This design was run with modified .lib files in place of the original ASAP7 PDK's. Gate delays, capacitances and power were changed (see the excerpt below), so these are not the results of the original ASAP7. The PDK's .lef, .gds and wire RC files are unchanged.

File: config.mk
export PLATFORM = asap7
export DESIGN_NAME = serial_operand_shifter
export DESIGN_NICKNAME = d
export VERILOG_FILES = /design/src/rtl/serial_pkg.sv /design/src/rtl/piso_shift_reg.sv /design/src/rtl/serial_operand_shifter.sv
export SDC_FILE = /design/constraint.sdc
export NUM_CORES = 1
export LEC_CHECK = 0
export ABC_AREA = 1
export BUFFER_PORTS_ARGS = -buffer_cell BUFx4_ASAP7_75t_R
export CAP_MARGIN = 20
export CORE_ASPECT_RATIO = 0.8
export CORE_MARGIN = 2
export CORE_UTILIZATION = 43
export CORNER = TC
export CTS_BUF_LIST = BUFx8_ASAP7_75t_R
export DETAILED_ROUTE_END_ITERATION = 8
export PLACE_DENSITY = 0.63
export SLEW_MARGIN = 20
export SYNTH_ARGS = -nofsm -noshare
export SYNTH_HDL_FRONTEND = slang
export SYNTH_SLANG_ARGS = --single-unit
export TC_NLDM_LIB_FILES = /design/modified/asap7sc7p5t_AO_RVT_TT_nldm_211120.lib /design/modified/asap7sc7p5t_INVBUF_RVT_TT_nldm_220122.lib /design/modified/asap7sc7p5t_OA_RVT_TT_nldm_211120.lib /design/modified/asap7sc7p5t_SIMPLE_RVT_TT_nldm_211120.lib /design/modified/asap7sc7p5t_SEQ_RVT_TT_nldm_220123.lib
File: constraint.sdc
# times in ps, capacitances in fF
create_clock -name clk -period 310 [get_ports clk]
set_clock_uncertainty 15 [all_clocks]
set_input_delay 15.5 -clock clk [delete_from_list [all_inputs] [get_ports clk]]
set_output_delay 15.5 -clock clk [all_outputs]
set_load 2 [all_outputs]
File: src/rtl/serial_pkg.sv
// serial_pkg: shared definitions for the bit-serial operand feeder.
//   state_e          - FSM states of serial_operand_shifter (IDLE, SHIFT)
//   SERIAL_MAX_WIDTH - default largest operand length in bits
//   serial_len_w()   - width needed to hold a length of 0..max_width
package serial_pkg;

    typedef enum logic {
        IDLE  = 1'b0,
        SHIFT = 1'b1
    } state_e;

    localparam int SERIAL_MAX_WIDTH = 8;

    function automatic int serial_len_w(input int max_width);
        return $clog2(max_width) + 1;
    endfunction

endpackage

File: src/rtl/piso_shift_reg.sv
// piso_shift_reg: parallel-in, serial-out shift register, LSB first.
// Ports:
//   clk_i   - clock, rising edge
//   rst_i   - synchronous active-high reset, clears the register
//   load_i  - load data_i (has priority over shift_i)
//   shift_i - shift right by one, zero enters at the MSB
//   data_i  - parallel load value
//   ser_o   - serial output, always bit 0 of the register
module piso_shift_reg
    import serial_pkg::*;
#(
    parameter int WIDTH = SERIAL_MAX_WIDTH
) (
    input  logic             clk_i,
    input  logic             rst_i,
    input  logic             load_i,
    input  logic             shift_i,
    input  logic [WIDTH-1:0] data_i,
    output logic             ser_o
);

    logic [WIDTH-1:0] sr_q;
    logic [WIDTH-1:0] sr_d;

    always_comb begin
        sr_d = sr_q;
        if (load_i) begin
            sr_d = data_i;
        end else if (shift_i) begin
            sr_d = {1'b0, sr_q[WIDTH-1:1]};
        end
    end

    always_ff @(posedge clk_i) begin
        if (rst_i) begin
            sr_q <= '0;
        end else begin
            sr_q <= sr_d;
        end
    end

    assign ser_o = sr_q[0];

endmodule

File: src/rtl/serial_operand_shifter.sv
// serial_operand_shifter: feeds a bit-serial adder. Accepts two parallel
// operands, an initial carry and a length through valid/ready, then streams
// the operands LSB-first one bit per clock. Holds the adder's reset high
// between operations so every addition starts from a cleared carry.
//
// Optional build macro SERIAL_SHIFTER_EXTRA_BIT_EN: appends one zero bit
// after the operand bits so the adder's final carry reaches its sum output;
// last_bit then marks that extra cycle.
//
// Ports:
//   clk, reset            - clock and synchronous active-high reset
//   in_valid / in_ready   - operand handshake (in_ready only in IDLE)
//   op_a, op_b            - operands, bit 0 = LSB
//   op_cin                - initial carry, driven on bit 0 only
//   op_len                - bits to stream; 0 or > MAX_WIDTH means MAX_WIDTH
//   abort                 - cancel the stream in progress
//   a, b, cin             - serial bits to the adder
//   adder_reset           - reset for the downstream adder
//   bit_valid             - a/b/cin carry a live bit
//   first_bit, last_bit   - marks on the first / final streamed bit
//   done, aborted         - one-cycle pulses after completion / abort
module serial_operand_shifter
    import serial_pkg::*;
#(
    parameter int MAX_WIDTH = SERIAL_MAX_WIDTH,
    parameter int LEN_W     = serial_len_w(MAX_WIDTH)
) (
    input  logic                 clk,
    input  logic                 reset,
    input  logic                 in_valid,
    output logic                 in_ready,
    input  logic [MAX_WIDTH-1:0] op_a,
    input  logic [MAX_WIDTH-1:0] op_b,
    input  logic                 op_cin,
    input  logic [LEN_W-1:0]     op_len,
    input  logic                 abort,
    output logic                 a,
    output logic                 b,
    output logic                 cin,
    output logic                 adder_reset,
    output logic                 bit_valid,
    output logic                 first_bit,
    output logic                 last_bit,
    output logic                 done,
    output logic                 aborted
);

    state_e               state_q, state_d;
    logic [LEN_W-1:0]     cnt_q, cnt_d;
    logic [LEN_W-1:0]     last_idx_q, last_idx_d;
    logic                 cin_q, cin_d;
    logic                 bit_valid_q, bit_valid_d;
    logic                 first_q, first_d;
    logic                 last_q, last_d;
    logic                 done_q, done_d;
    logic                 aborted_q, aborted_d;
    logic                 adder_reset_q, adder_reset_d;

    logic                 hs;
    logic                 load_en;
    logic                 shift_en;
    logic [LEN_W-1:0]     eff_len;
    logic [LEN_W-1:0]     new_last;
    logic [LEN_W-1:0]     cnt_nxt;
    logic [MAX_WIDTH-1:0] load_mask;

    assign in_ready = (state_q == IDLE) && !reset;
    assign hs       = in_valid && in_ready;
    assign cnt_nxt  = cnt_q + 1'b1;

    // Effective length, index of the final streamed bit, and a mask that
    // zeroes operand bits above the length. The mask keeps the serial outputs
    // at zero once the real bits are exhausted, which also provides the zero
    // operands of the optional extra cycle.
    always_comb begin
        if (op_len == '0 || int'(op_len) > MAX_WIDTH) begin
            eff_len = LEN_W'(MAX_WIDTH);
        end else begin
            eff_len = op_len;
        end
`ifdef SERIAL_SHIFTER_EXTRA_BIT_EN
        new_last = eff_len;
`else
        new_last = eff_len - 1'b1;
`endif
        load_mask = '0;
        for (int i = 0; i < MAX_WIDTH; i++) begin
            load_mask[i] = (i < int'(eff_len));
        end
    end

    always_comb begin
        state_d       = state_q;
        cnt_d         = cnt_q;
        last_idx_d    = last_idx_q;
        cin_d         = 1'b0;
        bit_valid_d   = 1'b0;
        first_d       = 1'b0;
        last_d        = 1'b0;
        done_d        = 1'b0;
        aborted_d     = 1'b0;
        adder_reset_d = 1'b1;
        load_en       = 1'b0;
        shift_en      = 1'b0;

        case (state_q)
            IDLE: begin
                if (hs) begin
                    load_en       = 1'b1;
                    state_d       = SHIFT;
                    cnt_d         = '0;
                    last_idx_d    = new_last;
                    cin_d         = op_cin;
                    bit_valid_d   = 1'b1;
                    first_d       = 1'b1;
                    last_d        = (new_last == '0);
                    adder_reset_d = 1'b0;
                end
            end
            SHIFT: begin
                shift_en = 1'b1;
                if (abort) begin
                    // Abort wins even over the final bit: no done pulse.
                    state_d   = IDLE;
                    aborted_d = 1'b1;
                end else if (cnt_q == last_idx_q) begin
                    state_d = IDLE;
                    done_d  = 1'b1;
                end else begin
                    cnt_d         = cnt_nxt;
                    bit_valid_d   = 1'b1;
                    last_d        = (cnt_nxt == last_idx_q);
                    adder_reset_d = 1'b0;
                end
            end
            default: begin
                state_d = IDLE;
            end
        endcase
    end

    always_ff @(posedge clk) begin
        if (reset) begin
            state_q       <= IDLE;
            cnt_q         <= '0;
            last_idx_q    <= '0;
            cin_q         <= 1'b0;
            bit_valid_q   <= 1'b0;
            first_q       <= 1'b0;
            last_q        <= 1'b0;
            done_q        <= 1'b0;
            aborted_q     <= 1'b0;
            adder_reset_q <= 1'b1;
        end else begin
            state_q       <= state_d;
            cnt_q         <= cnt_d;
            last_idx_q    <= last_idx_d;
            cin_q         <= cin_d;
            bit_valid_q   <= bit_valid_d;
            first_q       <= first_d;
            last_q        <= last_d;
            done_q        <= done_d;
            aborted_q     <= aborted_d;
            adder_reset_q <= adder_reset_d;
        end
    end

    piso_shift_reg #(.WIDTH(MAX_WIDTH)) u_sr_a (
        .clk_i   (clk),
        .rst_i   (reset),
        .load_i  (load_en),
        .shift_i (shift_en),
        .data_i  (op_a & load_mask),
        .ser_o   (a)
    );

    piso_shift_reg #(.WIDTH(MAX_WIDTH)) u_sr_b (
        .clk_i   (clk),
        .rst_i   (reset),
        .load_i  (load_en),
        .shift_i (shift_en),
        .data_i  (op_b & load_mask),
        .ser_o   (b)
    );

    assign cin         = cin_q;
    assign bit_valid   = bit_valid_q;
    assign first_bit   = first_q;
    assign last_bit    = last_q;
    assign done        = done_q;
    assign aborted     = aborted_q;
    assign adder_reset = adder_reset_q;

endmodule

File: asap7_excerpts/config.mk
# Excerpt of asap7/config.mk
# A value set with ?= is a default, which the design's own settings replace.
export DONT_USE_CELLS          = *x1p*_ASAP7* *xp*_ASAP7*
export DONT_USE_CELLS          += SDF* ICG*
export MIN_ROUTING_LAYER       ?= M2
export MIN_CLK_ROUTING_LAYER   ?= M4
export MAX_ROUTING_LAYER       ?= M7
File: asap7_excerpts/tech.lef
# Excerpt of asap7/lef/asap7_tech_1x_201209.lef
LAYER M1
  TYPE ROUTING ;
  DIRECTION VERTICAL ;
  PITCH 0.036 ;
  WIDTH 0.018 ;
END M1
LAYER M2
  TYPE ROUTING ;
  DIRECTION HORIZONTAL ;
  WIDTH 0.018 ;
  PITCH 0.045 0.036 ;
END M2
LAYER M3
  TYPE ROUTING ;
  DIRECTION VERTICAL ;
  PITCH 0.036 ;
  WIDTH 0.018 ;
END M3
LAYER M4
  TYPE ROUTING ;
  DIRECTION HORIZONTAL ;
  PITCH 0.048 ;
  WIDTH 0.024 ;
END M4
LAYER M5
  TYPE ROUTING ;
  DIRECTION VERTICAL ;
  PITCH 0.048 ;
  WIDTH 0.024 ;
END M5
LAYER M6
  TYPE ROUTING ;
  DIRECTION HORIZONTAL ;
  PITCH 0.064 ;
  WIDTH 0.032 ;
END M6
LAYER M7
  TYPE ROUTING ;
  DIRECTION VERTICAL ;
  PITCH 0.064 ;
  WIDTH 0.032 ;
  TYPE ROUTING ;
  DIRECTION VERTICAL ;
END M7
# Excerpt of asap7/lef/asap7sc7p5t_28_R_1x_220121a.lef
SITE asap7sc7p5t
  CLASS CORE ;
  SIZE 0.054 BY 0.270 ;
END asap7sc7p5t
File: asap7_excerpts/setRC.tcl
# Excerpt of asap7/setRC.tcl
# Resistance in kohm and capacitance in fF, per um of wire. Final timing uses extracted values instead.
set_layer_rc -layer M2 -resistance 4.62311E-02 -capacitance 1.84542E-01
set_layer_rc -layer M3 -resistance 3.63251E-02 -capacitance 1.53955E-01
set_layer_rc -layer M4 -resistance 2.03083E-02 -capacitance 1.89434E-01
set_layer_rc -layer M5 -resistance 1.93005E-02 -capacitance 1.71593E-01
set_layer_rc -layer M6 -resistance 1.18619E-02 -capacitance 1.76146E-01
set_layer_rc -layer M7 -resistance 1.25311E-02 -capacitance 1.47030E-01
set_wire_rc -signal -resistance 3.23151E-02 -capacitance 1.73323E-01
set_wire_rc -clock -resistance 5.13971E-02 -capacitance 1.44549E-01
File: asap7_excerpts/modified/cells.lib
/* Modified .lib (not the original ASAP7 values) */
/* An excerpt, not the whole library; the values are the modified ones that the flow read. It holds,
   for a selection of cell families, the type with the most instances after synthesis of the first
   run. Some cells of the worst setup path after layout of the first run are included. Delay tables
   are given for some arcs of that path, cut to the rows and columns near its slews and loads. Where
   several tables fit an arc's edges, the slowest sets its delay; tables that set no delay on this
   path are left out. Further tables are examples, with their first few index points only. All files
   have the units and conditions of the first. Other cells, attributes and tables are omitted. */
/* /design/modified/asap7sc7p5t_AO_RVT_TT_nldm_211120.lib (modified) */
library (asap7sc7p5t_AO_RVT_TT_nldm_211120) {
  delay_model : table_lookup;
  capacitive_load_unit (1,ff);
  leakage_power_unit : "1pW";
  time_unit : "1ps";
  voltage_unit : "1V";
  nom_voltage : 0.7;
  lu_table_template (delay_template_7x7_x1) {
    variable_1 : input_net_transition;
    variable_2 : total_output_net_capacitance;
  }
  cell (AO21x1_ASAP7_75t_R) {
    area : 0.08748;
    leakage_power () {
      value : 98.2797;
    }
    pin (Y) {
      direction : output;
      function : "(A1 * A2) + (B)";
    }
    pin (A1) {
      direction : input;
      capacitance : 0.400338;
    }
    pin (A2) {
      direction : input;
      capacitance : 0.410414;
    }
    pin (B) {
      direction : input;
      capacitance : 0.410931;
    }
  }
  cell (AOI21x1_ASAP7_75t_R) {
    area : 0.11664;
    pin (Y) {
      direction : output;
      function : "(!A1 * !B) + (!A2 * !B)";
      timing () {
        related_pin : "A2";
        timing_sense : negative_unate;
        timing_type : combinational;
        cell_rise (delay_template_7x7_x1) {
          index_1 ("5, 10, 20");
          index_2 ("0.36, 0.72");
          values ( \
            "11.5493, 13.432", \
            "13.3686, 15.2284", \
            "16.3345, 18.4924" \
          );
        }
      }
    }
    pin (A1) {
      direction : input;
      capacitance : 0.801014;
    }
    pin (A2) {
      direction : input;
      capacitance : 0.693568;
    }
    pin (B) {
      direction : input;
      capacitance : 0.816746;
    }
  }
}
/* /design/modified/asap7sc7p5t_INVBUF_RVT_TT_nldm_220122.lib (modified) */
library (asap7sc7p5t_INVBUF_RVT_TT_nldm_211120) {
  lu_table_template (delay_template_7x7_x1) {
    variable_1 : input_net_transition;
    variable_2 : total_output_net_capacitance;
  }
  power_lut_template (power_template_7x7_x1) {
    variable_1 : input_transition_time;
    variable_2 : total_output_net_capacitance;
  }
  cell (BUFx2_ASAP7_75t_R) {
    area : 0.0729;
    leakage_power () {
      value : 91.4054;
    }
    pin (Y) {
      direction : output;
      function : "A";
      timing () {
        related_pin : "A";
        timing_sense : positive_unate;
        timing_type : combinational;
        cell_rise (delay_template_7x7_x1) {
          index_1 ("5, 10");
          index_2 ("1.44, 2.88");
          values ( \
            "17.1391, 20.4947", \
            "18.9382, 22.2233" \
          );
        }
      }
    }
    pin (A) {
      direction : input;
      capacitance : 0.400709;
    }
  }
  cell (INVx1_ASAP7_75t_R) {
    area : 0.04374;
    leakage_power () {
      value : 40.927;
    }
    pin (Y) {
      direction : output;
      function : "!A";
      timing () {
        related_pin : "A";
        timing_sense : negative_unate;
        timing_type : combinational;
        cell_rise (delay_template_7x7_x1) {
          index_1 ("5, 10");
          index_2 ("0.72, 1.44, 2.88");
          values ( \
            "10.9133, 15.5492, 24.6093", \
            "13.745, 18.3531, 27.3544" \
          );
        }
      }
      internal_power () {
        related_pin : "A";
        rise_power (power_template_7x7_x1) {
          index_1 ("5, 10, 20");
          index_2 ("0.72, 1.44");
          values ( \
            "0.0705141, 0.0723591", \
            "0.0674175, 0.069158", \
            "0.0663317, 0.067432" \
          );
        }
      }
    }
    pin (A) {
      direction : input;
      capacitance : 0.52074;
    }
  }
}
/* /design/modified/asap7sc7p5t_OA_RVT_TT_nldm_211120.lib (modified) */
library (asap7sc7p5t_OA_RVT_TT_nldm_211120) {
  lu_table_template (delay_template_7x7_x1) {
    variable_1 : input_net_transition;
    variable_2 : total_output_net_capacitance;
  }
  power_lut_template (power_template_7x7_x1) {
    variable_1 : input_transition_time;
    variable_2 : total_output_net_capacitance;
  }
  cell (OA21x2_ASAP7_75t_R) {
    area : 0.10206;
    leakage_power () {
      value : 88.911;
    }
    pin (Y) {
      direction : output;
      function : "(A1 * B) + (A2 * B)";
      timing () {
        related_pin : "A1";
        timing_sense : positive_unate;
        timing_type : combinational;
        cell_rise (delay_template_7x7_x1) {
          index_1 ("5, 10");
          index_2 ("1.44, 2.88, 5.76");
          values ( \
            "18.5107, 21.7472, 27.3646", \
            "19.8454, 23.0797, 28.6901" \
          );
        }
      }
      internal_power () {
        related_pin : "B";
        when : "(!A1 * A2)";
        rise_power (power_template_7x7_x1) {
          index_1 ("5, 10, 20");
          index_2 ("1.44, 2.88");
          values ( \
            "0.0943976, 0.0989593", \
            "0.0923852, 0.0968094", \
            "0.0901109, 0.0921591" \
          );
        }
      }
    }
    pin (A1) {
      direction : input;
      capacitance : 0.554684;
    }
    pin (A2) {
      direction : input;
      capacitance : 0.584891;
    }
    pin (B) {
      direction : input;
      capacitance : 0.572654;
    }
  }
}
/* /design/modified/asap7sc7p5t_SIMPLE_RVT_TT_nldm_211120.lib (modified) */
library (asap7sc7p5t_SIMPLE_RVT_TT_nldm_211120) {
  lu_table_template (delay_template_7x7_x1) {
    variable_1 : input_net_transition;
    variable_2 : total_output_net_capacitance;
  }
  cell (AND2x2_ASAP7_75t_R) {
    area : 0.08748;
    pin (Y) {
      direction : output;
      function : "(A * B)";
      timing () {
        related_pin : "A";
        timing_sense : positive_unate;
        timing_type : combinational;
        cell_rise (delay_template_7x7_x1) {
          index_1 ("5, 10");
          index_2 ("1.44, 2.88");
          values ( \
            "17.8557, 21.1482", \
            "18.9687, 22.2513" \
          );
        }
      }
    }
    pin (A) {
      direction : input;
      capacitance : 0.372161;
    }
    pin (B) {
      direction : input;
      capacitance : 0.405268;
    }
  }
  cell (AND3x1_ASAP7_75t_R) {
    area : 0.08748;
    leakage_power () {
      value : 89.6764;
    }
    pin (Y) {
      direction : output;
      function : "(A * B * C)";
    }
    pin (A) {
      direction : input;
      capacitance : 0.454111;
    }
    pin (B) {
      direction : input;
      capacitance : 0.425822;
    }
    pin (C) {
      direction : input;
      capacitance : 0.425263;
    }
  }
  cell (NAND2x1_ASAP7_75t_R) {
    area : 0.08748;
    leakage_power () {
      value : 69.339;
    }
    pin (Y) {
      direction : output;
      function : "(!A) + (!B)";
    }
    pin (A) {
      direction : input;
      capacitance : 0.950576;
    }
    pin (B) {
      direction : input;
      capacitance : 0.950718;
    }
  }
  cell (NAND3x1_ASAP7_75t_R) {
    area : 0.16038;
    pin (Y) {
      direction : output;
      function : "(!A) + (!B) + (!C)";
      timing () {
        related_pin : "A";
        timing_sense : negative_unate;
        timing_type : combinational;
        cell_fall (delay_template_7x7_x1) {
          index_1 ("10, 20");
          index_2 ("0.72, 1.44");
          values ( \
            "7.74516, 9.6298", \
            "9.59868, 12.0917" \
          );
        }
      }
    }
    pin (A) {
      direction : input;
      capacitance : 1.24184;
    }
    pin (B) {
      direction : input;
      capacitance : 1.20992;
    }
    pin (C) {
      direction : input;
      capacitance : 1.15968;
    }
  }
  cell (NOR2x1_ASAP7_75t_R) {
    area : 0.08748;
    leakage_power () {
      value : 71.3946;
    }
    pin (Y) {
      direction : output;
      function : "(!A * !B)";
      timing () {
        related_pin : "B";
        timing_sense : negative_unate;
        timing_type : combinational;
        cell_fall (delay_template_7x7_x1) {
          index_1 ("40, 80, 160, 320");
          index_2 ("1.44, 2.88, 5.76");
          values ( \
            "31.1233, 41.6648, 57.8661", \
            "41.2772, 55.816, 77.4371", \
            "55.4137, 75.1938, 105.084", \
            "74.864, 101.26, 142.246" \
          );
        }
      }
    }
    pin (A) {
      direction : input;
      capacitance : 0.710966;
    }
    pin (B) {
      direction : input;
      capacitance : 0.722198;
    }
  }
  cell (OR3x1_ASAP7_75t_R) {
    area : 0.08748;
    leakage_power () {
      value : 103.726;
    }
    pin (Y) {
      direction : output;
      function : "(A) + (B) + (C)";
      timing () {
        related_pin : "A";
        timing_sense : positive_unate;
        timing_type : combinational;
        cell_rise (delay_template_7x7_x1) {
          index_1 ("5, 10, 20");
          index_2 ("0.72, 1.44, 2.88");
          values ( \
            "15.5665, 19.147, 25.9514", \
            "17.5271, 21.1008, 27.916", \
            "20.8908, 24.4732, 31.2959" \
          );
        }
      }
    }
    pin (A) {
      direction : input;
      capacitance : 0.408141;
    }
    pin (B) {
      direction : input;
      capacitance : 0.381613;
    }
    pin (C) {
      direction : input;
      capacitance : 0.38181;
    }
  }
  cell (XNOR2x2_ASAP7_75t_R) {
    area : 0.16038;
    leakage_power () {
      value : 160.845;
    }
    pin (Y) {
      direction : output;
      function : "(A * B) + (!A * !B)";
    }
    pin (A) {
      direction : input;
      capacitance : 0.924022;
    }
    pin (B) {
      direction : input;
      capacitance : 0.893331;
    }
  }
  cell (XOR2x2_ASAP7_75t_R) {
    area : 0.16038;
    pin (Y) {
      direction : output;
      function : "(A * !B) + (!A * B)";
      timing () {
        related_pin : "B";
        timing_sense : negative_unate;
        timing_type : combinational;
        when : "A";
        cell_rise (delay_template_7x7_x1) {
          index_1 ("40, 80, 160");
          index_2 ("1.44, 2.88");
          values ( \
            "40.9988, 44.6233", \
            "48.8815, 52.4422", \
            "60.1094, 63.6949" \
          );
        }
      }
    }
    pin (A) {
      direction : input;
      capacitance : 0.874795;
    }
    pin (B) {
      direction : input;
      capacitance : 0.923429;
    }
  }
}
/* /design/modified/asap7sc7p5t_SEQ_RVT_TT_nldm_220123.lib (modified) */
library (asap7sc7p5t_SEQ_RVT_TT_nldm_220123) {
  lu_table_template (delay_template_7x7) {
    variable_1 : input_net_transition;
    variable_2 : total_output_net_capacitance;
  }
  power_lut_template (passive_power_template_7x1) {
    variable_1 : input_transition_time;
  }
  cell (DFFHQNx1_ASAP7_75t_R) {
    area : 0.2916;
    leakage_power () {
      value : 204.466;
    }
    pin (QN) {
      direction : output;
      function : "IQN";
      timing () {
        related_pin : "CLK";
        timing_sense : non_unate;
        timing_type : rising_edge;
        cell_rise (delay_template_7x7) {
          index_1 ("5, 10, 20, 40");
          index_2 ("2.88, 5.76, 11.52");
          values ( \
            "83.5729, 102.203, 135.292", \
            "85.9989, 104.627, 137.716", \
            "90.5612, 109.191, 142.279", \
            "98.1334, 116.757, 149.864" \
          );
        }
      }
    }
    pin (CLK) {
      direction : input;
      capacitance : 0.375041;
      internal_power () {
        when : "(!D * !QN)";
        fall_power (passive_power_template_7x1) {
          index_1 ("5, 10, 20");
          values ( \
            "0.550884, 0.547589, 0.541926" \
          );
        }
      }
    }
    pin (D) {
      direction : input;
      capacitance : 0.441469;
    }
    ff (IQN,IQNN) {
      clocked_on : "CLK";
      next_state : "!D";
    }
  }
}
Results with the modified .lib:
# Word-level counts from Yosys, hierarchy flattened
# Cells that the tools add are included.
[classes]
addsub = 2
magnitude_cmp = 9
n_eq_ne = 5
mux = 24
n_bitwise = 4
reduce_logical = 12
[ops]
columns = ["cell", "n"]
rows = [
  ["$mux W8", 4],
  ["$and A8 B8 Y8", 2],
  ["$lt A3 B4 Y1 const A", 4],
  ["$mux W4", 4],
  ["$mux W1", 12],
  ["$eq A4 B4 Y1", 2],
  ["$logic_not A4 Y1", 2],
  ["$lt A1 B4 Y1 const A", 2],
  ["$lt A2 B4 Y1 const A", 2],
  ["$pmux W4 S2", 1],
  ["$ne A2 B2 Y1 const B", 3],
  ["$pmux W1 S2", 3],
  ["$reduce_or A3 Y1", 2],
  ["$add A4 B1 Y4 const B", 1],
  ["$gt A4 B4 Y1 const B", 1],
  ["$sub A4 B1 Y4 const B", 1],
  ["$reduce_and A3 Y1", 1],
  ["$logic_and A1 B1 Y1", 2],
  ["$not A1 Y1", 2],
  ["$reduce_and A2 Y1", 1],
  ["$reduce_bool A2 Y1", 1],
  ["$reduce_or A2 Y1", 1],
  ["$logic_not A1 Y1", 1],
  ["$logic_or A1 B1 Y1", 1],
]
[word_totals]
ff_bits = 31
inputBits = 25

# Logic depth before layout (Yosys ltp)
# Gate-level depths: netlist of the first run.
[logic_depth]
depth_word = 7
ltp_mapped = 8
mapped_depth_nobuf = 7

# Cells and area by module
# Synthesis of the first run repeated with hierarchy kept, for this count alone.
[hier_totals]
cells_unflattened = 249
hier_area_um2 = 28.504
[by_module_without_submodules]
columns = ["mod", "instances", "cells_each", "area_per_inst_um2", "seq_area_each_um2"]
rows = [
  ["piso_shift_reg", 2, 63, 7.159, 2.333],
  ["serial_operand_shifter", 1, 123, 14.186, 4.082],
]

# Least setup slack after synthesis of the first run
# Ideal clock, no wire load.
[synth_timing]
kind = "reg2reg"
start = "register bit_valid (netlist name)"
end = "register u_sr_a.sr_q[0]"
setup_ps = 21.2
arrival_time_ps = 212.5
path_slack_ps = 61.2
stages_incl_launch_ff = 7
path_buffers = 2
synth_period_minus_slack_ps = 248.8
cell_sequence = "DFFHQNx1 > BUFx3 > INVx1 > AO21x1 > BUFx2 > NOR2x1 > OA21x2"
[synth_lines]
columns = ["item", "line_no", "text"]
rows = [
  ["end signal, assigned", "piso_shift_reg.sv:38", "sr_q <= sr_d;"],
  ["end, declared", "piso_shift_reg.sv:22", "logic [WIDTH-1:0] sr_q;"],
]

# Worst setup path in the final report of the first run
[layout_timing]
start = "register cnt_q[0]"
end = "register last_q (netlist: last_bit)"
[layout_via]
elab_chain_cells = 5
elab_cells_between_ends = 6
cone_classes = "add/sub (1); eq/ne (2); mux (3)"
[layout_lines]
columns = ["item", "line_no", "text"]
rows = [
  ["start, declared", "serial_operand_shifter.sv:49", "logic [LEN_W-1:0] cnt_q, cnt_d;"],
  ["start signal, assigned", "serial_operand_shifter.sv:156", "cnt_q <= cnt_d;"],
  ["$add A4 B1 Y4", "serial_operand_shifter.sv:69", "assign cnt_nxt = cnt_q + 1'b1;"],
  ["$eq A4 B4 Y1", "serial_operand_shifter.sv:132", "last_d = (cnt_nxt == last_idx_q);"],
  ["$mux W1 (*)", "serial_operand_shifter.sv:126", "end else if (cnt_q == last_idx_q) begin"],
  ["$mux W1 (*)", "serial_operand_shifter.sv:122", "if (abort) begin"],
  ["$pmux W1 S2 (*)", "serial_operand_shifter.sv:106", "case (state_q)"],
  ["end signal, assigned", "serial_operand_shifter.sv:161", "last_q <= last_d;"],
  ["end, declared", "serial_operand_shifter.sv:54", "logic last_q, last_d;"],
]
# Every way passes the cells marked *; elsewhere a longest branch is shown, timed or not.
# A chain may end at the register's enable or synchronous reset.

# The excerpt's cells in the synthesized netlist of the first run
[synth_cell_usage]
columns = ["lib_cell", "n", "total_area_um2"]
rows = [
  ["OA21x2", 34, 3.470],
  ["INVx1", 32, 1.400],
  ["DFFHQNx1", 30, 8.748],
  ["NAND2x1", 15, 1.312],
  ["AND3x1", 14, 1.225],
  ["AND2x2", 9, 0.787],
  ["NOR2x1", 9, 0.787],
  ["AO21x1", 8, 0.700],
  ["BUFx2", 8, 0.583],
  ["AOI21x1", 6, 0.700],
  ["OR3x1", 5, 0.437],
  ["XNOR2x2", 4, 0.642],
  ["NAND3x1", 3, 0.481],
  ["XOR2x2", 3, 0.481],
  ["other types (9)", 23, 2.552],
  ["all cells", 203, 24.305],
]

# Slew, load and delay along the final worst setup path of the first run
# With extracted wires. A load is pins plus wire; the timer also models wire resistance, so a delay can differ from the table's value at that load.
[layout_path_start]
kind = "reg2reg"
launch_clk_at_ps = 44.2
[layout_path_arcs]
columns = ["lib_cell", "arc", "edges", "input_wire_delay_ps", "in_slew_ps", "fanout", "output_load_fF", "cell_delay_ps"]
rows = [
  ["DFFHQNx1", "CLK->QN", "rise->rise", 0.0, 12.1, 6, 5.37, 102.8],
  ["NOR2x1", "B->Y", "rise->fall", 0.5, 83.1, 3, 3.56, 61.6],
  ["XOR2x2", "B->Y", "fall->rise", 0.3, 69.9, 1, 0.44, 44.4],
  ["AND2x2", "A->Y", "rise->rise", 0.0, 9.1, 1, 1.43, 18.7],
  ["NAND3x1", "A->Y", "rise->fall", 0.2, 10.7, 1, 0.80, 8.1],
  ["AOI21x1", "A2->Y", "fall->rise", 0.1, 12.0, 1, 0.49, 14.6],
]
[layout_path_end]
arrival_time_ps = 295.5
t_required_ps = 322.8
path_slack_ps = 27.3

Results with the modified .lib:
==> impl_results.rst, run 1 <==
.. list-table::
   :header-rows: 1

   * - Metric
     - Value
   * - FF/Latch Area
     - 8.748 µm²
   * - Lkg Pwr
     - 0.02117 µW
   * - Worst-path clk slew
     - 12 ps
   * - Router iterations before antenna repair
     - 2
   * - Hpwl dp
     - 382.9 µm
   * - Total Routing Usage GR
     - 0.04806
   * - Total wirelength of the detailed-routed design
     - 498 µm
   * - Count of cells resized by post-cts repair
     - 0
   * - CP Launch Type
     - register
   * - Die width
     - 12.41 µm
   * - Hold Path Class
     - primary input to register
   * - Number of antenna diodes
     - 0
   * - Initial core utilization
     - 0.4510
   * - Hold_ws
     - 1.007 ps
   * - CTS tree
     - done
   * - Via count of the first global-routing pass
     - 1,744
   * - Number of max-cap violations
     - 0
   * - Crit path max fanout
     - 6
   * - Max frequency
     - 3.537 GHz
   * - Final setup violating endpoints
     - 0
   * - Net count reported at finish
     - 281
   * - Detailed router's first-iteration violation count
     - 46
   * - Cell depth of the worst flop-to-flop path
     - 5
   * - Share of the yosys chip area belonging to registers
     - 0.3599
   * - Peak VDD IR
     - 2.049 mV
   * - Core Footprint
     - 53.89 µm²
   * - Design Area, Final
     - 31.14 µm²
   * - Overall power consumption
     - 277.5 µW
   * - Data arrival time of the worst path
     - 295 ps
   * - Count of vias placed by the detailed router
     - 1,805
   * - Number of buffers created by CTS
     - 5
   * - Warnings from Yosys
     - 1
   * - Part of the cycle the worst path needs
     - 0.9120
   * - Highest routed metal layer
     - M5
   * - Total negative slack for setup checks
     - 0 ps
   * - Instance count along the most critical hold path
     - 3
   * - Cell accounting for the most synthesized area
     - DFFHQNx1_ASAP7_75t_R
   * - Post-Syn Area
     - 24.31 µm²
   * - Proportion of register bits with asynchronous set or reset after synthesis
     - 0
   * - Global-route congestion overflow total
     - 0
   * - Result of the run
     - finished clean
   * - Average cell area after synthesis
     - 0.1197 µm²
   * - Share of layout cells above drive strength 1
     - 0.4825
   * - Post-synthesis cell type count
     - 23
   * - Number of nets produced by synthesis
     - 228
   * - Num rows
     - 24
   * - Critical path capture point type
     - register
   * - Data required time of the critical path
     - 323 ps
   * - Number of buffers between clock root and the deepest sink
     - 2
   * - Unrepaired setup endpoints after global routing
     - false
   * - Worst path setup slack after routing
     - 27.27 ps
   * - Area overhead of the layout relative to synthesis
     - 28.13%
   * - Area share of the largest cell type after synthesis
     - 0.3599
   * - Area used by multi-input combinational logic
     - 12.63 µm²
   * - Die ar.
     - 133.0 µm²
   * - Synth Register Bits
     - 30
   * - M3 wire len
     - 215 µm
   * - Final weighted congestion in routability-driven placement
     - 0.5286
   * - Worst slew margin relative to its limit
     - 0.7403
   * - Number of clock sinks
     - 30
   * - Number of top-level design ports
     - 35
   * - First-pass GRT wire length
     - 816 µm
   * - Power Dens Cells
     - 8909 nW/µm²
   * - # Post-CTS Setup Buffers
     - 0
   * - Clk root buf
     - BUFx8_ASAP7_75t_R
   * - Crit path kind
     - register to register
   * - Final Slew Violations
     - 0
   * - Number of fill cells
     - 288
   * - Most instantiated library cell after synthesis
     - OA21x2_ASAP7_75t_R
   * - Total count of hold-check failures in the final report
     - 0
   * - Slew of the pin with the lowest slew margin
     - 83.11 ps
   * - Sum of M4 wire segment lengths after detailed routing
     - 45 µm
   * - Setup WS pre-CTS
     - 21.21 ps
   * - Maximum number of pins on one net before global-route repair
     - 24
   * - Cells after Synth
     - 203
   * - H-tree level count
     - 2
   * - DRC Markers
     - 0
   * - Number of nets with antenna violations after routing
     - 0
   * - M2 Routed Length
     - 216 µm
   * - Min Tclk post-route
     - 282.7 ps
   * - Total placed instance area
     - 28.53 µm²
   * - Number of input and output port buffers inserted
     - 34
   * - Vertical extent of the die
     - 10.72 µm
   * - Largest cells by area after synthesis
     - DFFHQNx1_ASAP7_75t_R, OA21x2_ASAP7_75t_R, INVx1_ASAP7_75t_R, NAND2x1_ASAP7_75t_R, AND3x1_ASAP7_75t_R
   * - Via count normalized by instance count
     - 5.918
   * - Commonest cells post-synth
     - OA21x2_ASAP7_75t_R, INVx1_ASAP7_75t_R, DFFHQNx1_ASAP7_75t_R
   * - Clock latency on the worst-skew pair
     - 45 ps
   * - Primary FF master, synth
     - DFFHQNx1_ASAP7_75t_R
   * - Average wire per cell in the routed design
     - 1.633 µm
## sequential cells by signal (all words and copies together), names as in the netlist
| name | cells |
|---|---|
| u_sr_a.sr_q | 8 |
| u_sr_b.sr_q | 8 |
| cnt_q | 4 |
| last_idx_q | 3 |
| aborted | 1 |
| adder_reset | 1 |
| bit_valid | 1 |
| cin | 1 |
| done | 1 |
| first_bit | 1 |
| last_bit | 1 |
## layout by cell type (no fill, tap or decap), types with 4 or more instances in the layout
cell type,count
OA21x2_ASAP7_75t_R,34
BUFx4_ASAP7_75t_R,34
INVx1_ASAP7_75t_R,33
DFFHQNx1_ASAP7_75t_R,30
BUFx2_ASAP7_75t_R,20
NAND2x1_ASAP7_75t_R,15
AND3x1_ASAP7_75t_R,14
AND2x2_ASAP7_75t_R,9
NOR2x1_ASAP7_75t_R,9
AO21x1_ASAP7_75t_R,8
OAI21x1_ASAP7_75t_R,6
AOI21x1_ASAP7_75t_R,6
BUFx8_ASAP7_75t_R,6
BUFx3_ASAP7_75t_R,6
OR3x1_ASAP7_75t_R,5
XNOR2x2_ASAP7_75t_R,4
## cell families after synthesis
logic type      share of synthesized area
xor+xnor                          0.04619
compound gates                     0.2567
flops                              0.3599
buf+inv                            0.1206
simple gates                       0.2166
## critical path, stage by stage, from the launching register on
cell	delay, ps
DFFHQNx1_ASAP7_75t_R	103
NOR2x1_ASAP7_75t_R	62
XOR2x2_ASAP7_75t_R	44
AND2x2_ASAP7_75t_R	19
NAND3x1_ASAP7_75t_R	8
AOI21x1_ASAP7_75t_R	15
## final timing paths
path / slack, ps / endpoint / startpoint
worst max-delay path: 27 / last_bit$_SDFF_PP0_ / cnt_q[0]$_SDFFE_PP0P_
worst min-delay path: 1 / last_bit$_SDFF_PP0_ / op_len[2]
worst max register to register: 27 / last_bit$_SDFF_PP0_ / cnt_q[0]$_SDFFE_PP0P_
worst min register to register: 67 / cnt_q[3]$_SDFFE_PP0P_ / cnt_q[3]$_SDFFE_PP0P_
## metal layers
| metal | GRT usage | up-vias |
|---|---|---|
| M1 | - | 750 |
| M2 | 0.1085 | 950 |
| M3 | 0.08557 | 88 |
| M4 | 0.01824 | 17 |
| M5 | 0.02333 | 0 |
| M6 | 0 | 0 |
| M7 | 0 | - |
## report_power, final
part	leakage, µW	internal [µW]	switching [µW]
Combinational	0.0142	28.8	27.0
Clock	0.00102	62.9	35.4
Sequential	0.00596	120	3.21
## layout make-up
class | instances | area share
Multi-Input combinational cell | 123 | 0.4054
Sequential cell | 30 | 0.2809
Timing Repair Buffer | 61 | 0.1798
Inverter | 35 | 0.05197
Tap cell | 48 | 0.04494
Clock buffer | 6 | 0.03371
Clock inverter | 2 | 0.003277
## timing repair
action / CTS / global route
hold endpoints to repair: 17 / 0
setup endpoints to repair: 0 / 0
hold buffers: 20 / 0
## through the flow
step / cells / utilization
after floorplan: 203 / -
after global placement: 277 / 0.5295
after detailed placement: 277 / 0.5295
after CTS: 305 / 0.5779
after global routing: 305 / 0.5779
final: 305 / 0.5779
Power figures use the tool's default switching activity.
==> inputs of run 2 (changes only) <==
Clock period 310 ps to 360 ps, I/O delays scaled along.
Results with the modified .lib:
==> impl_results.rst, run 2 (synthesis gave the netlist of run 1 again) <==
.. list-table::
   :header-rows: 1

   * - Metric
     - Value
   * - DRC Markers
     - 0 (unchanged)
   * - Via count of the first global-routing pass
     - 1,660 (-4.8%)
   * - Peak VDD IR
     - 1.938 mV (-5.4%)
   * - Result of the run
     - finished clean
   * - M3 wire len
     - 203 µm (-5.6%)
   * - Router iterations before antenna repair
     - 2 (unchanged)
   * - Total wirelength of the detailed-routed design
     - 473 µm (-5.0%)
   * - Number of cells in the finished layout apart from fillers
     - 301 (-1.3%)
   * - Critical path capture point type
     - register
   * - Net switching power figure
     - 55.80 µW (-15%)
   * - Crit path max fanout
     - 23 (+17)
   * - Die width
     - 12.41 µm (unchanged)
   * - Max frequency
     - 3.488 GHz (-1.4%)
   * - Final weighted congestion in routability-driven placement
     - 0.5225 (-1.2%)
   * - Number of clock sinks
     - 30 (unchanged)
   * - Number of nets with antenna violations after routing
     - 0 (unchanged)
   * - Reg-to-reg slack, setup
     - 73 ps (+46 ps)
   * - Sum of M4 wire segment lengths after detailed routing
     - 45 µm (unchanged)
   * - CP Launch Type
     - register
   * - Final setup violating endpoints
     - 0 (unchanged)
   * - Number of input and output port buffers inserted
     - 34 (unchanged)
   * - Data required time of the critical path
     - 373 ps (+50 ps)
   * - Worst slew margin relative to its limit
     - 0.5747 (-0.1656)
   * - Net count reported at finish
     - 277 (-1.4%)
   * - Data arrival time of the worst path
     - 300 ps (+4 ps)
   * - Maximum number of pins on one net before global-route repair
     - 24 (unchanged)
   * - Number of antenna diodes
     - 0 (unchanged)
   * - Logic gate share of total power
     - 0.198 (-0.003)
   * - CP dominant cell by count
     - BUFx3_ASAP7_75t_R
   * - Overall power consumption
     - 237.4 µW (-14%)
   * - Vertical extent of the die
     - 10.72 µm (unchanged)
   * - Endpoint of the worst hold-timing path
     - u_sr_a.sr_q[2]$_SDFFE_PP0P_
   * - Crit path buf inv count
     - 2 (+2)
   * - Part of the cycle the worst path needs
     - 0.7964 (-0.1156)
   * - Total count of hold-check failures in the final report
     - 0 (unchanged)
   * - Total Routing Usage GR
     - 0.04462 (-0.003443)
   * - CTS Hold Bufs
     - 19 (-5.0%)
   * - Initial core utilization
     - 0.4510 (unchanged)
   * - Dpl cells
     - 274 (-1.1%)
   * - Longest individual stage delay on the worst path
     - 72 ps (-31 ps)
   * - Detailed router's first-iteration violation count
     - 19 (-59%)
   * - Cell breakdown of the critical path
     - BUFx3 -> AND3x1 -> BUFx3 -> NAND2x1 -> OR3x1 -> AOI21x1
   * - Hpwl dp
     - 362.2 µm (-5.4%)
   * - Via count normalized by instance count
     - 5.860 (-0.97%)
   * - Number of top-level design ports
     - 35 (unchanged)
   * - Final Slew Violations
     - 0 (unchanged)
   * - Endpoint of the most critical register-to-register path
     - last_bit$_SDFF_PP0_
   * - # Post-CTS Setup Buffers
     - 0 (unchanged)
   * - Highest-count cells in the layout ignoring fill and taps
     - OA21x2_ASAP7_75t_R, BUFx4_ASAP7_75t_R, INVx1_ASAP7_75t_R
   * - Number of buffers between clock root and the deepest sink
     - 2 (unchanged)
   * - Internal power
     - 181.5 µW (-14%)
   * - Switching portion of total power
     - 0.2351 (-0.001413)
   * - Area overhead of the layout relative to synthesis
     - 26.51%
   * - Instance count along the most critical hold path
     - 4 (+1)
   * - Crit path kind
     - register to register
   * - Worst-path clk slew
     - 13 ps (about the same)
   * - Number of fill cells
     - 305 (+5.9%)
   * - Share of layout cells above drive strength 1
     - 0.4743 (-0.008182)
   * - Slew of the pin with the lowest slew margin
     - 136.1 ps (+53.00 ps)
   * - Cell depth of the worst flop-to-flop path
     - 6 (+1)
   * - Unrepaired setup endpoints after global routing
     - false
   * - Count of vias placed by the detailed router
     - 1,764 (-2.3%)
   * - Total negative slack for setup checks
     - 0 ps (unchanged)
   * - First-pass GRT wire length
     - 767 µm (-6.0%)
   * - Worst reg2reg path startpoint
     - bit_valid$_SDFF_PP0_
   * - Average wire per cell in the routed design
     - 1.571 µm (-3.8%)
   * - Die ar.
     - 133.0 µm² (unchanged)
   * - Count of cells resized by post-cts repair
     - 0 (unchanged)
   * - Startpoint of the worst hold path
     - op_a[2]
   * - Power Dens Cells
     - 7719 nW/µm² (-13%)
   * - CTS tree
     - done
   * - Clock network fraction of design power
     - 0.355 (about the same)
   * - M2 Routed Length
     - 209 µm (-3.2%)
   * - Worst path top cell family by delay
     - simple AND/OR/NAND/NOR gates
   * - Clock latency on the worst-skew pair
     - 45 ps (about the same)
   * - H-tree level count
     - 2 (unchanged)
   * - Num rows
     - 24 (unchanged)
   * - Clk root buf
     - BUFx8_ASAP7_75t_R
   * - Sequential share of power
     - 0.447 (+0.002)
   * - Number of buffers created by CTS
     - 5 (unchanged)
   * - Hold Path Class
     - primary input to register
   * - Min Tclk post-route
     - 286.7 ps (+3.973 ps)
   * - Global-route congestion overflow total
     - 0 (unchanged)
   * - Master of the slowest instance on the critical path
     - DFFHQNx1_ASAP7_75t_R
   * - Number of max-cap violations
     - 0 (unchanged)
   * - Core Footprint
     - 53.89 µm² (unchanged)
   * - Largest registers ranked by flip-flop count
     - u_sr_a.sr_q (8), u_sr_b.sr_q (8), cnt_q (4)
   * - Lkg Pwr
     - 0.02071 µW (-2.2%)
## run 2: cell types whose count changed in the layout (fill, tap and decap cells not counted)
cell / change
BUFx2_ASAP7_75t_R: -1
BUFx3_ASAP7_75t_R: -2
BUFx6f_ASAP7_75t_R: -1
## run 2: cell type report
type / count / area [µm²] / share of cell area
repair buffers: 57 / 5.205 / 0.1693
clock inverters: 2 / 0.1021 / 0.003319
inverters: 35 / 1.618 / 0.05263
clock buffers: 6 / 1.050 / 0.03414
well taps: 48 / 1.400 / 0.04552
flip-flops and latches: 30 / 8.748 / 0.2845
multi-input cells: 123 / 12.63 / 0.4106
## run 2: worst reg2reg max path, stage by stage (launching register included)
cell                  delay, ps
DFFHQNx1_ASAP7_75t_R         72
BUFx3_ASAP7_75t_R            35
AND3x1_ASAP7_75t_R           35
BUFx3_ASAP7_75t_R            39
NAND2x1_ASAP7_75t_R          15
OR3x1_ASAP7_75t_R            41
AOI21x1_ASAP7_75t_R          18
## run 2: how the worst max path moves through the flow
stage / start / endpoint / slack [ps] / cells after the start
CTS: bit_valid$_SDFF_PP0_ / u_sr_a.sr_q[7]$_SDFFE_PP0P_ / 72 / 5
finish: bit_valid$_SDFF_PP0_ / last_bit$_SDFF_PP0_ / 73 / 6
floorplan: bit_valid$_SDFF_PP0_ / u_sr_a.sr_q[0]$_SDFFE_PP0P_ / 111 / 6
global route: bit_valid$_SDFF_PP0_ / u_sr_a.sr_q[7]$_SDFFE_PP0P_ / 59 / 5
detailed placement: bit_valid$_SDFF_PP0_ / last_bit$_SDFF_PP0_ / 65 / 6
global placement: bit_valid$_SDFF_PP0_ / last_bit$_SDFF_PP0_ / 71 / 6
## run 2: per-layer routing
metal | share of wire | up-vias | GRT usage
M7 | 0 | - | 0
M6 | 0 | 0 | 0
M5 | 0.030 | 0 | 0.01513
M4 | 0.095 | 12 | 0.02280
M3 | 0.43 | 77 | 0.07786
M2 | 0.44 | 933 | 0.1030
M1 | - | 742 | -
## run 2: power by group through the flow
| stage | logic (µW) | registers (µW) | clock network [µW] |
|---|---|---|---|
| after CTS | 47.4 | 106 | 84.5 |
| after floorplan | 33.7 | 108 | 0 |
| after global placement | 43.8 | 109 | 0 |
| after detailed placement | 44.0 | 109 | 0 |
| after global routing | 49.7 | 106 | 88.4 |
| final | 47.1 | 106 | 84.2 |
## run 2: per-stage QoR
stage	utilization	hold slack, ps	instance area (µm²)	setup WS, ps
2_1_floorplan	-	-4.876	24.30	111.2
3_3_place_gp	0.5235	22.85	28.21	70.63
3_5_place_dp	0.5235	23.66	28.21	65.40
4_1_cts	0.5706	0.5318	30.75	72.32
5_1_grt	0.5706	0.8418	30.75	59.36
6_report	0.5706	1.109	30.75	73.30
